File: src/rtl/n_term_probe_pkg.sv
// Shared constants, state encoding and loopback mapping for the single2 north-edge probe tile.
package n_term_probe_pkg;
  localparam int PROBE_W = 52;
  localparam int CNT_W   = 6;

  localparam int N1_LO  = 0;
  localparam int N2M_LO = 4;
  localparam int N2E_LO = 12;
  localparam int N4_LO  = 20;
  localparam int NN4_LO = 36;

  typedef enum logic [1:0] {IDLE, CAPTURE, SHIFT, DONE} probe_state_e;

  // Bit order is reversed inside each wire group, never across groups.
  function automatic logic [PROBE_W-1:0] loopback(input logic [PROBE_W-1:0] raw);
    logic [PROBE_W-1:0] o;
    o = '0;
    for (int i = 0; i < 4; i++)  o[N1_LO+i]  = raw[N1_LO+3-i];
    for (int i = 0; i < 8; i++)  o[N2M_LO+i] = raw[N2M_LO+7-i];
    for (int i = 0; i < 8; i++)  o[N2E_LO+i] = raw[N2E_LO+7-i];
    for (int i = 0; i < 16; i++) o[N4_LO+i]  = raw[N4_LO+15-i];
    for (int i = 0; i < 16; i++) o[NN4_LO+i] = raw[NN4_LO+15-i];
    return o;
  endfunction
endpackage

File: src/rtl/n_term_single2_probe_scan_ctrl.sv
// Probe scan controller: capture/shift FSM, shift counter, scan register and override image.
module probe_scan_ctrl
  import n_term_probe_pkg::*;
(
  input  logic               clk,
  input  logic               rst,
  input  logic               cap_start,
  input  logic               shift_en,
  input  logic               scan_in,
  input  logic               inj_apply,
  input  logic               inj_clear,
  input  logic [PROBE_W-1:0] cap_data,
  output logic               scan_out,
  output logic               busy,
  output logic               done,
  output logic               ovr_active,
  output logic [PROBE_W-1:0] ovr
);
  localparam logic [CNT_W-1:0] CNT_LAST = CNT_W'(PROBE_W - 1);

  probe_state_e       state, state_nxt;
  logic [PROBE_W-1:0] sr, sr_nxt, ovr_nxt, sh;
  logic [CNT_W-1:0]   cnt, cnt_nxt;
  logic               act_nxt;

  always_ff @(posedge clk or posedge rst) begin
    if (rst) begin
      state      <= IDLE;
      sr         <= '0;
      ovr        <= '0;
      cnt        <= '0;
      ovr_active <= 1'b0;
    end else begin
      state      <= state_nxt;
      sr         <= sr_nxt;
      ovr        <= ovr_nxt;
      cnt        <= cnt_nxt;
      ovr_active <= act_nxt;
    end
  end

  assign sh = {scan_in, sr[PROBE_W-1:1]};

  always_comb begin
    state_nxt = state;
    sr_nxt    = sr;
    ovr_nxt   = ovr;
    cnt_nxt   = cnt;
    act_nxt   = ovr_active;
    case (state)
      IDLE: begin
        // Idle shifting lets an override image be loaded without a capture.
        if (shift_en) sr_nxt = sh;
        if (cap_start) state_nxt = CAPTURE;
        else if (inj_apply) begin
          ovr_nxt = sr;
          act_nxt = 1'b1;
        end
      end
      CAPTURE: begin
        sr_nxt    = cap_data;
        cnt_nxt   = '0;
        state_nxt = SHIFT;
      end
      SHIFT: begin
        if (shift_en) begin
          sr_nxt = sh;
          if (cnt == CNT_LAST) state_nxt = DONE;
          else                 cnt_nxt   = cnt + 1'b1;
        end
      end
      DONE:    state_nxt = IDLE;
      default: state_nxt = IDLE;
    endcase
    if (inj_clear) act_nxt = 1'b0;
  end

  assign scan_out = sr[0];
  assign busy     = (state == CAPTURE) || (state == SHIFT);
  assign done     = (state == DONE);
endmodule

File: src/rtl/n_term_single2_probe.sv
// North-edge termination for single2: loops north wire groups back south, with scan probe and override.
module n_term_single2_probe
  import n_term_probe_pkg::*;
#(
  parameter int PIPE = 1
) (
  input  logic        UserCLK,
  input  logic        rst,
  input  logic [3:0]  N1END,
  input  logic [7:0]  N2MID,
  input  logic [7:0]  N2END,
  input  logic [15:0] N4END,
  input  logic [15:0] NN4END,
  output logic [3:0]  S1BEG,
  output logic [7:0]  S2BEG,
  output logic [7:0]  S2BEGb,
  output logic [15:0] S4BEG,
  output logic [15:0] SS4BEG,
  input  logic        cap_start,
  input  logic        shift_en,
  input  logic        scan_in,
  output logic        scan_out,
  input  logic        inj_apply,
  input  logic        inj_clear,
  output logic        busy,
  output logic        done,
  output logic        ovr_active
);
  logic [PROBE_W-1:0] raw, ovr, out_d, out_q;

  assign raw = {NN4END, N4END, N2END, N2MID, N1END};

  probe_scan_ctrl u_ctrl (
    .clk       (UserCLK),
    .rst       (rst),
    .cap_start (cap_start),
    .shift_en  (shift_en),
    .scan_in   (scan_in),
    .inj_apply (inj_apply),
    .inj_clear (inj_clear),
    .cap_data  (raw),
    .scan_out  (scan_out),
    .busy      (busy),
    .done      (done),
    .ovr_active(ovr_active),
    .ovr       (ovr)
  );

  // Override slices drive outputs as-is; only the loopback path reverses.
  assign out_d = ovr_active ? ovr : loopback(raw);

  generate
    if (PIPE != 0) begin : g_pipe
      always_ff @(posedge UserCLK or posedge rst) begin
        if (rst) out_q <= '0;
        else     out_q <= out_d;
      end
    end else begin : g_comb
      assign out_q = out_d;
    end
  endgenerate

  assign S1BEG  = out_q[N1_LO  +: 4];
  assign S2BEG  = out_q[N2M_LO +: 8];
  assign S2BEGb = out_q[N2E_LO +: 8];
  assign S4BEG  = out_q[N4_LO  +: 16];
  assign SS4BEG = out_q[NN4_LO +: 16];
endmodule

File: config.mk
export PLATFORM = ihp-sg13g2
export DESIGN_NAME = n_term_single2_probe
export DESIGN_NICKNAME = d
export VERILOG_FILES = /design/src/rtl/n_term_probe_pkg.sv /design/src/rtl/n_term_single2_probe_scan_ctrl.sv /design/src/rtl/n_term_single2_probe.sv
export SDC_FILE = /design/constraint.sdc
export NUM_CORES = 1
export LEC_CHECK = 0
export BUFFER_PORTS_ARGS = -buffer_cell sg13g2_buf_2
export CAP_MARGIN = 0
export CORE_MARGIN = 20
export CORE_UTILIZATION = 55
export CTS_BUF_LIST = sg13g2_buf_16
export DETAILED_ROUTE_END_ITERATION = 7
export PLACE_DENSITY = 0.8
export SKIP_CTS_REPAIR_TIMING = 1
export SYNTH_ARGS = -nofsm -noshare
export SYNTH_HDL_FRONTEND = slang
export SYNTH_HIERARCHICAL = 1
export SYNTH_SLANG_ARGS = --single-unit
export TNS_END_PERCENT = 10
File: constraint.sdc
create_clock -name UserCLK -period 3.4 [get_ports UserCLK]
set_input_delay 0.17 -clock UserCLK [delete_from_list [all_inputs] [get_ports UserCLK]]
set_output_delay 0.17 -clock UserCLK [all_outputs]
set_load 0.01 [all_outputs]
==> flow_metrics.tcl, run 1 <==
set metrics [dict create \
    status "finished, violations left" \
    violations "fanout limit" \
    die_x_microns 196 \
    h-tree-depth 5 \
    yosysSeqAreaShare 0.607 \
    critPathTopFamily "buffers and inverters" \
    multiInputGateArea_sq_um 4250 \
    hold_viol_final 0 \
    synthCells 572 \
    cts_sinks 165 \
    drive_gt1_frac 0.245 \
    drv_cap 0 \
    pwr-share-comb 0.151 \
    wire_per_inst_microns 30.5 \
    grt_pass1_vias 5095 \
    powerDensity_nw_per_um2 487 \
    crit_path_end_kind "flop" \
    worst_pin_slew_ps 302 \
    grt_pass1_wl_microns 36400 \
    period_minus_slack_ps 1590 \
    fin_nets 833 \
    fin_setup_tns_ps 0 \
    via_per_inst 6.29 \
    synth_cell_types 30 \
    slew_headroom 0.879 \
    postSynthRegisterBits 165 \
    start_util 0.568 \
    hpwl_microns 17100 \
    clockBufferDepth 3 \
    io_buffers 114 \
    dr.pass1.iters 4 \
    fmax_ghz 0.627 \
    yosys.area_share.xor_xnor 0 \
    nWellTaps 0 \
    worstSetupPathType "reg2reg" \
    synthMuxAreaShare 0.142 \
    path_cells "buf_1 -> nor4_2 -> buf_1 -> buf_1 -> buf_1 -> mux2_1" \
    cts_buffers 49 \
    cts_root_buffer "buf_16" \
    grt_max_degree 17 \
    switchingPower_uw 1650 \
    p_leak_uw 0.613 \
    start_kind "flop" \
    critical_path_required_ps 3560 \
    gp_congestion 0.554 \
    crit_path_max_fanout 8 \
    ant_nets 0 \
    grtUsageTotal 0.0830 \
    die_y_microns 196 \
    crit_buf_inv 4 \
    drc 0 \
    power.internal_uw 6250 \
    synth-compound-area-share 0.0846 \
    rows 40 \
    arrival_ps 1760 \
    rsz0062_at_grt "no" \
    wl_microns 23700 \
    seqCellArea_sq_um 8080 \
    overflow 0 \
    hold_path_class "in2reg" \
    clk_pin_slew_ps 20 \
    switching_share 0.209 \
    antenna_found_initial 0 \
    diodes 0 \
    drt_iter0_markers 303 \
    skew_ps 8.18 \
    pwr-share-clk 0.358 \
    area_growth_syn_to_layout_pct 22.0 \
    ys.warnings.count 4 \
    finalSetupViolations 0 \
    vias 4888 \
    synth_comb_area_leader "multiplexers" \
    syn_avg_cell_area_sq_um 23.3 \
    fillers 932 \
    timing.final.crit_share 0.469 \
    seqPwrFrac 0.490 \
    cpMostUsedCell "buf_1" \
    cts_tree "done" \
    core-area_sq_um 23400 \
    worst_slack_ps 1810 \
    ioPinCount 115 \
    clk_latency_ps 290 \
    finalMaxSlewViolations 0 \
    final_util 0.693 \
    synth_nets 631 \
    slowest_delay_ps 260 \
    cpMaxStageDelayCell "buf_1" \
    synthSimpleGateAreaFrac 0.0929 \
    die_area_sq_um 38300 \
    peakVddDrop_uv 5130 \
    netlist_area_sq_um 13300 \
    fanout_violations 1 \
    post-place-ws_ps 1880 \
]
[worst paths after layout]
path	start	end	slack, ps	cells after the start
max in group asynchronous	rst	u_ctrl/ovr[11]$_DFFE_PP0P_	2200	6
worst max-delay path	u_ctrl/state[1]$_DFFE_PP0P_	u_ctrl/ovr[32]$_DFFE_PP0P_	1810	6
min in group asynchronous	rst	out_q[20]$_DFF_PP0_	140	2
worst min-delay path	shift_en	u_ctrl/cnt[0]$_DFFE_PP0P_	90	3
worst min register to register	u_ctrl/ovr[36]$_DFFE_PP0P_	u_ctrl/ovr[36]$_DFFE_PP0P_	320	1
worst max register to register	u_ctrl/state[1]$_DFFE_PP0P_	u_ctrl/ovr[32]$_DFFE_PP0P_	1810	6
[cell usage after synthesis (all sizes together)]
library cell	count	area (sq um)
a21o	1	12.7
nand4	5	54.4
a221oi	3	43.5
nand3b	2	25.4
nor4	2	32.7
and4	1	14.5
nor2	56	443
nand2b	5	50.8
o21ai	3	27.2
a22oi	1	10.8
nand2	5	36.3
nor3	1	9.07
dfrbpq	165	8080
and2	55	499
or2	1	9.07
nand3	6	54.4
mux2	104	1890
buf	40	929
a21oi	106	1030
nor2b	1	9.07
inv	9	49.0
[power groups by stage]
stage / Sequential, uW / Combinational (uW) / Clock (uW)
after CTS: 3880 / 1200 / 2850
final: 3870 / 1190 / 2830
after global routing: 3930 / 1310 / 2940
after global placement: 3850 / 1120 / 0
after detailed placement: 3880 / 1170 / 0
after floorplan: 3800 / 1030 / 0
[worst register-to-register path, stage delays in order, from the launching register on]
cell      delay (ps)
dfrbpq_1         180
buf_1            150
nor4_2           240
buf_1            220
buf_1            200
buf_1            260
mux2_1           230
[kinds of logic (layout without fill, tap and decap cells)]
logic type	count (synthesis)	in the layout
multiplexers	104	104
buffers and inverters	49	254
AND/OR/NAND/NOR	140	140
AO/OA/AOI/OAI	114	114
flip-flops	165	165
[cell usage in the layout, fill, tap and decap left out, types with 2 or more instances in the layout]
master / netlist / routed
mux2_1: 102 / 102
buf_2: 6 / 114
nand4_1: 5 / 5
mux2_2: 2 / 2
nor2_1: 46 / 46
a221oi_1: 3 / 3
nand3_1: 6 / 6
inv_1: 9 / 14
nand3b_1: 2 / 2
a21oi_1: 93 / 93
dfrbpq_1: 165 / 165
nor2_2: 10 / 10
a21oi_2: 13 / 13
and2_1: 55 / 55
nand2b_1: 4 / 4
nand2_1: 5 / 5
buf_1: 4 / 76
buf_16: 8 / 49
o21ai_1: 3 / 3
[state kept, by name, summed over array words and instances (netlist names)]
signal / flops
u_ctrl/sr: 52
u_ctrl/ovr: 52
u_ctrl/state: 2
u_ctrl/ovr_active: 1
out_q: 52
u_ctrl/cnt: 6
[cell type report]
| cell class | instances | area share |
|---|---|---|
| clock buffer | 49 | 0.137 |
| multi-input combinational | 358 | 0.262 |
| clock inverter | 5 | 0.00168 |
| timing repair buffer | 191 | 0.0987 |
| sequential | 165 | 0.498 |
| inverter | 9 | 0.00302 |
[layer usage]
layer | vias up | part of all wire | wire length (microns) | global-route usage
Metal2 | 2274 | 0.56 | 13300 | 0.217
Metal1 | 2523 | - | - | -
Metal3 | 89 | 0.42 | 10000 | 0.125
Metal4 | 2 | 0.017 | 413 | 0.000231
Metal5 | - | 0.000084 | 2 | 0
[through the flow]
stage,total power [uW],std cells,hold WS (ps),instance area (sq um)
floorplan,4830,572,226,13300
global placement,4970,722,298,14000
detailed placement,5040,722,293,14000
CTS,7920,776,-14.5,16200
global route,8180,777,47.1,16200
finish,7900,777,86.2,16200
Note: power is estimated with default switching activity, not from simulation.
==> run 2: changes to the inputs <==
==> constraint.sdc (replaced) <==
create_clock -name UserCLK -period 1.5 [get_ports UserCLK]
set_input_delay 0.075 -clock UserCLK [delete_from_list [all_inputs] [get_ports UserCLK]]
set_output_delay 0.075 -clock UserCLK [all_outputs]
set_load 0.01 [all_outputs]
==> flow_metrics.tcl, run 2 (synthesized netlist as in run 1, its figures left out) <==
set metrics [dict create \
    slew_headroom 0.882 \
    mostFrequentLayoutCells "165 x dfrbpq_1, 127 x buf_2, 102 x mux2_1, 93 x a21oi_1, 72 x buf_1" \
    cpMaxStageDelayCell "nor2b_1" \
    period_minus_slack_ps 1380 \
    clockBufferDepth 3 \
    mostFrequentLayoutCell "dfrbpq_1" \
    start_util 0.568 \
    finalSetupViolations 0 \
    cts_sinks 165 \
    violations "fanout limit" \
    die_area_sq_um 38300 \
    powerDensity_nw_per_um2 1060 \
    switching_share 0.213 \
    rsz0062_at_grt "no" \
    wire_per_inst_microns 31.7 \
    arrival_ps 1540 \
    pwr-share-comb 0.160 \
    start_kind "flop" \
    timing.final.crit_share 0.917 \
    overflow 0 \
    holdPathEnd "out_q[8]$_DFF_PP0_" \
    hpwl_microns 18100 \
    grt_max_degree 17 \
    fmax_ghz 0.727 \
    skew_ps 18.7 \
    reg2reg_depth 6 \
    rows 40 \
    reg.largest.list "out_q: 52 flops, u_ctrl/ovr: 52 flops, u_ctrl/sr: 52 flops" \
    wl_microns 26300 \
    r2r_start "u_ctrl/state[0]$_DFFE_PP0P_" \
    drv_cap 0 \
    grtUsageTotal 0.0888 \
    worst_pin_slew_ps 296 \
    h-tree-depth 5 \
    fin_setup_tns_ps 0 \
    gp_congestion 0.556 \
    cts_tree "done" \
    hold_path_class "in2reg" \
    critical_path_required_ps 1670 \
    grt_pass1_vias 5293 \
    cts_root_buffer "buf_16" \
    cts_buffers 49 \
    clk_pin_slew_ps 20 \
    drt_iter0_markers 303 \
    fanout_violations 1 \
    finalMaxSlewViolations 0 \
    seqPwrFrac 0.485 \
    via_per_inst 6.33 \
    worst_slack_ps 124 \
    io_buffers 114 \
    die_x_microns 196 \
    core-area_sq_um 23400 \
    min_from "N2MID[3]" \
    dr.pass1.iters 4 \
    ff2ff_setup_slack_ps 120 \
    antenna_found_initial 0 \
    crit_path_end_kind "flop" \
    die_y_microns 196 \
    vias 5257 \
    grt_pass1_wl_microns 39200 \
    path_cells "nor2b_1 -> buf_2 -> buf_1 -> and2_1 -> a21oi_1 -> a21oi_2" \
    min_path_cells 2 \
    slowest_delay_ps 310 \
    clk_latency_ps 290 \
    ioPinCount 115 \
    metal3_length_microns 10700 \
    pwr-share-clk 0.355 \
    power.internal_uw 14300 \
    rr_endpoint "u_ctrl/sr[22]$_DFFE_PP0P_" \
    drive_gt1_frac 0.253 \
    metal4_length_microns 672 \
    wl_metal2_microns 15000 \
    switchingPower_uw 3880 \
    fillers 892 \
    post-place-ws_ps 220 \
    crit_path_max_fanout 8 \
    peakVddDrop_uv 10800 \
    drc 0 \
    area_growth_syn_to_layout_pct 28.2 \
    p_leak_uw 0.580 \
    diodes 0 \
    nWellTaps 0 \
    ant_nets 0 \
    hold_viol_final 0 \
    status "finished, violations left" \
    worstSetupPathType "reg2reg" \
    fin_nets 887 \
]
## run 2: cell type report
cell class	count	area (sq um)	share of cell area
clock buffers	49	2220	0.130
clock inverters	5	27.2	0.00159
inverters	9	50.8	0.00298
multi-input cells	358	4250	0.249
flip-flops and latches	165	8080	0.473
repair buffers	245	2430	0.143
## run 2: power groups by stage
stage               combinational (uW)  clock (uW)  sequential, uW
finish                            2910        6460            8810
global route                      3190        6680            8930
CTS                               2820        6480            8800
detailed placement                2750           0            8810
global placement                  2620           0            8740
floorplan                         2340           0            8590
## run 2: critical path: cells and delay by family, from the launching register on
kind            cells  cell delay, ps
simple gates        2             450
compound gates      2             160
flops               1             250
buf+inv             2             390
## run 2: per-layer routing
layer,part of all wire,global-route usage
Metal3,0.40,0.127
Metal5,0.00095,0
Metal4,0.026,0
Metal2,0.57,0.241
## run 2: per-stage QoR
step	utilization	cells	instance area, sq um	hold WS [ps]	power, uW
global placement	0.604	737	14200	202	11400
floorplan	-	572	13300	131	10900
detailed placement	0.604	737	14200	208	11600
global route	0.728	831	17100	0.664	18800
finish	0.728	831	17100	5.67	18200
CTS	0.700	791	16400	-108	18100
## run 2: worst max path at each step
stage,startpoint,endpoint,slack (ps),cells past startpoint
finish,u_ctrl/state[0]$_DFFE_PP0P_,u_ctrl/sr[22]$_DFFE_PP0P_,120,6
floorplan,rst,u_ctrl/cnt[0]$_DFFE_PP0P_,230,1
global placement,u_ctrl/state[0]$_DFFE_PP0P_,u_ctrl/sr[40]$_DFFE_PP0P_,290,6
global route,u_ctrl/state[1]$_DFFE_PP0P_,busy,40,6
CTS,u_ctrl/state[1]$_DFFE_PP0P_,busy,90,6
detailed placement,u_ctrl/state[0]$_DFFE_PP0P_,u_ctrl/sr[24]$_DFFE_PP0P_,220,6
==> run 3: changes to the inputs <==
--- a/config.mk
+++ b/config.mk
@@ -15,6 +15,5 @@
 export SKIP_CTS_REPAIR_TIMING = 1
 export SYNTH_ARGS = -nofsm -noshare
 export SYNTH_HDL_FRONTEND = slang
-export SYNTH_HIERARCHICAL = 1
 export SYNTH_SLANG_ARGS = --single-unit
 export TNS_END_PERCENT = 10
==> constraint.sdc (replaced) <==
create_clock -name UserCLK -period 1.5 [get_ports UserCLK]
set_input_delay 0.3 -clock UserCLK [delete_from_list [all_inputs] [get_ports UserCLK]]
set_output_delay 0.3 -clock UserCLK [all_outputs]
set_load 0.01 [all_outputs]
==> flow_metrics.tcl, run 3 <==
set metrics [dict create \
    switchingPower_uw 3390 \
    h-tree-depth 5 \
    overflow 0 \
    finalMaxSlewViolations 0 \
    mostFrequentLayoutCell "mux2_1" \
    synthSimpleGateAreaFrac 0.0209 \
    yosysSeqAreaShare 0.633 \
    peakVddDrop_uv 11800 \
    wire_per_inst_microns 33.5 \
    path_cells "buf_1 -> inv_1 -> nor2_1 -> buf_2" \
    crit_path_end_kind "primary output" \
    worst_slack_ps 275 \
    period_minus_slack_ps 1230 \
    synthTopCellsByCount "209 x mux2_1, 165 x dfrbpq_1, 11 x buf_2" \
    yosys.area_share.xor_xnor 0.00341 \
    clockBufferDepth 3 \
    post-place-ws_ps 180 \
    ioPinCount 115 \
    synth_ff_type "dfrbpq_1" \
    multiInputGateArea_sq_um 4180 \
    grtUsageTotal 0.0826 \
    clk_latency_ps 290 \
    nWellTaps 0 \
    drc 0 \
    grt_max_degree 17 \
    fanout_violations 1 \
    core-area_sq_um 22400 \
    yosysTopAreaCellShare 0.633 \
    ys.warnings.count 1 \
    p_leak_uw 0.549 \
    die_area_sq_um 37000 \
    worst_pin_slew_ps 267 \
    seqPwrFrac 0.491 \
    netlist_area_sq_um 12800 \
    postSynthRegisterBits 165 \
    critPathTopFamily "buffers and inverters" \
    syn_avg_cell_area_sq_um 28.6 \
    rsz0062_at_grt "no" \
    synth_comb_area_leader "multiplexers" \
    diodes 0 \
    drive_gt1_frac 0.285 \
    seqCellArea_sq_um 8080 \
    start_util 0.569 \
    ant_nets 0 \
    synth-compound-area-share 0.00583 \
    powerDensity_nw_per_um2 1120 \
    synthCells 447 \
    start_kind "flop" \
    io_buffers 114 \
    via_per_inst 6.23 \
    fin_nets 718 \
    drv_cap 0 \
    die_x_microns 192 \
    dr.pass1.iters 4 \
    status "finished, violations left" \
    synthMuxAreaShare 0.297 \
    drt_iter0_markers 199 \
    hpwl_microns 16100 \
    mostFrequentLayoutCells "209 x mux2_1, 165 x dfrbpq_1, 122 x buf_2, 52 x buf_1, 49 x buf_16" \
    cts_buffers 49 \
    hold_viol_final 0 \
    synth_cell_types 26 \
    area_growth_syn_to_layout_pct 28.0 \
    cts_sinks 165 \
    fmax_ghz 0.816 \
    slew_headroom 0.893 \
    ff2ff_setup_slack_ps 300 \
    violations "fanout limit" \
    antenna_found_initial 0 \
    finalSetupViolations 0 \
    power.internal_uw 14900 \
    worstSetupPathType "reg2out" \
    hold_path_class "in2reg" \
    die_y_microns 192 \
    switching_share 0.185 \
    yosysTopAreaCell "dfrbpq_1" \
    wl_metal2_microns 12200 \
    slowest_delay_ps 250 \
    crit_buf_inv 3 \
    yosysMostFrequentCell "mux2_1" \
    synth_area_leaders "dfrbpq_1 63%, mux2_1 30%, buf_8 1.5%, buf_2 0.78%, buf_16 0.71%" \
    cpMaxStageDelayCell "dfrbpq_1" \
    crit_path_max_fanout 6 \
    reg.largest.list "out_q: 52 flops, u_ctrl.ovr: 52 flops, u_ctrl.sr: 52 flops" \
    wl_microns 22200 \
    grt_pass1_vias 4677 \
    cts_tree "done" \
    pwr-share-clk 0.351 \
    rows 39 \
    clk_pin_slew_ps 20 \
    vias 4126 \
    arrival_ps 930 \
    metal4_length_microns 328 \
    grt_pass1_wl_microns 34100 \
    metal3_length_microns 9680 \
    gp_congestion 0.521 \
    fillers 857 \
    skew_ps 3.94 \
    pwr-share-comb 0.158 \
    fin_setup_tns_ps 0 \
    cts_root_buffer "buf_16" \
    critical_path_required_ps 1200 \
    synth_nets 506 \
    timing.final.crit_share 0.817 \
]
run 3: worst paths after layout:
path,startpoint,endpoint,cells past startpoint
max,u_ctrl.state[0]$_DFFE_PP0P_,done,4
min,inj_clear,u_ctrl.ovr_active$_DFFE_PP0P_,2
max reg2reg,u_ctrl.state[0]$_DFFE_PP0P_,u_ctrl.ovr[49]$_DFFE_PP0P_,4
min reg2reg,u_ctrl.ovr[30]$_DFFE_PP0P_,u_ctrl.ovr[30]$_DFFE_PP0P_,1
max in group asynchronous,rst,out_q[23]$_DFF_PP0_,4
min in group asynchronous,rst,u_ctrl.sr[48]$_DFFE_PP0P_,3
run 3: metal layers:
layer / global-route usage / part of all wire / up-vias
Metal2: 0.205 / 0.55 / 1923
Metal5: 0 / 0 / -
Metal3: 0.131 / 0.44 / 36
Metal1: - / - / 2167
Metal4: 0.00353 / 0.015 / 0
run 3: final cells by class:
cell class | count | share of cell area
clock buffer | 49 | 0.136
clock inverter | 5 | 0.00167
inverter | 5 | 0.00211
multi-input combinational | 249 | 0.256
sequential | 165 | 0.495
timing repair buffer | 189 | 0.110
run 3: cell families after synthesis:
group                     after synthesis
AOI/OAI and AO/OA                       8
muxes                                 209
and+or+nand+nor                        29
xor gates and xnor gates                3
DFF                                   165
buffers and inverters                  33
run 3: through the flow:
stage | hold slack, ps | cells | total power [uW] | area (sq um) | utilization
6_report | 131 | 662 | 18300 | 16300 | 0.728
2_1_floorplan | 283 | 447 | 11000 | 12800 | -
3_5_place_dp | 309 | 608 | 11900 | 14100 | 0.628
4_1_cts | 117 | 662 | 18400 | 16300 | 0.728
3_3_place_gp | 299 | 608 | 11800 | 14100 | 0.628
5_1_grt | 113 | 662 | 18900 | 16300 | 0.728
run 3: power by group through the flow:
stage / logic, uW / registers, uW / clock network [uW]
floorplan: 2270 / 8770 / 0
CTS: 2940 / 9000 / 6470
detailed placement: 2880 / 9020 / 0
finish: 2900 / 8980 / 6420
global route: 3130 / 9120 / 6670
global placement: 2800 / 8960 / 0
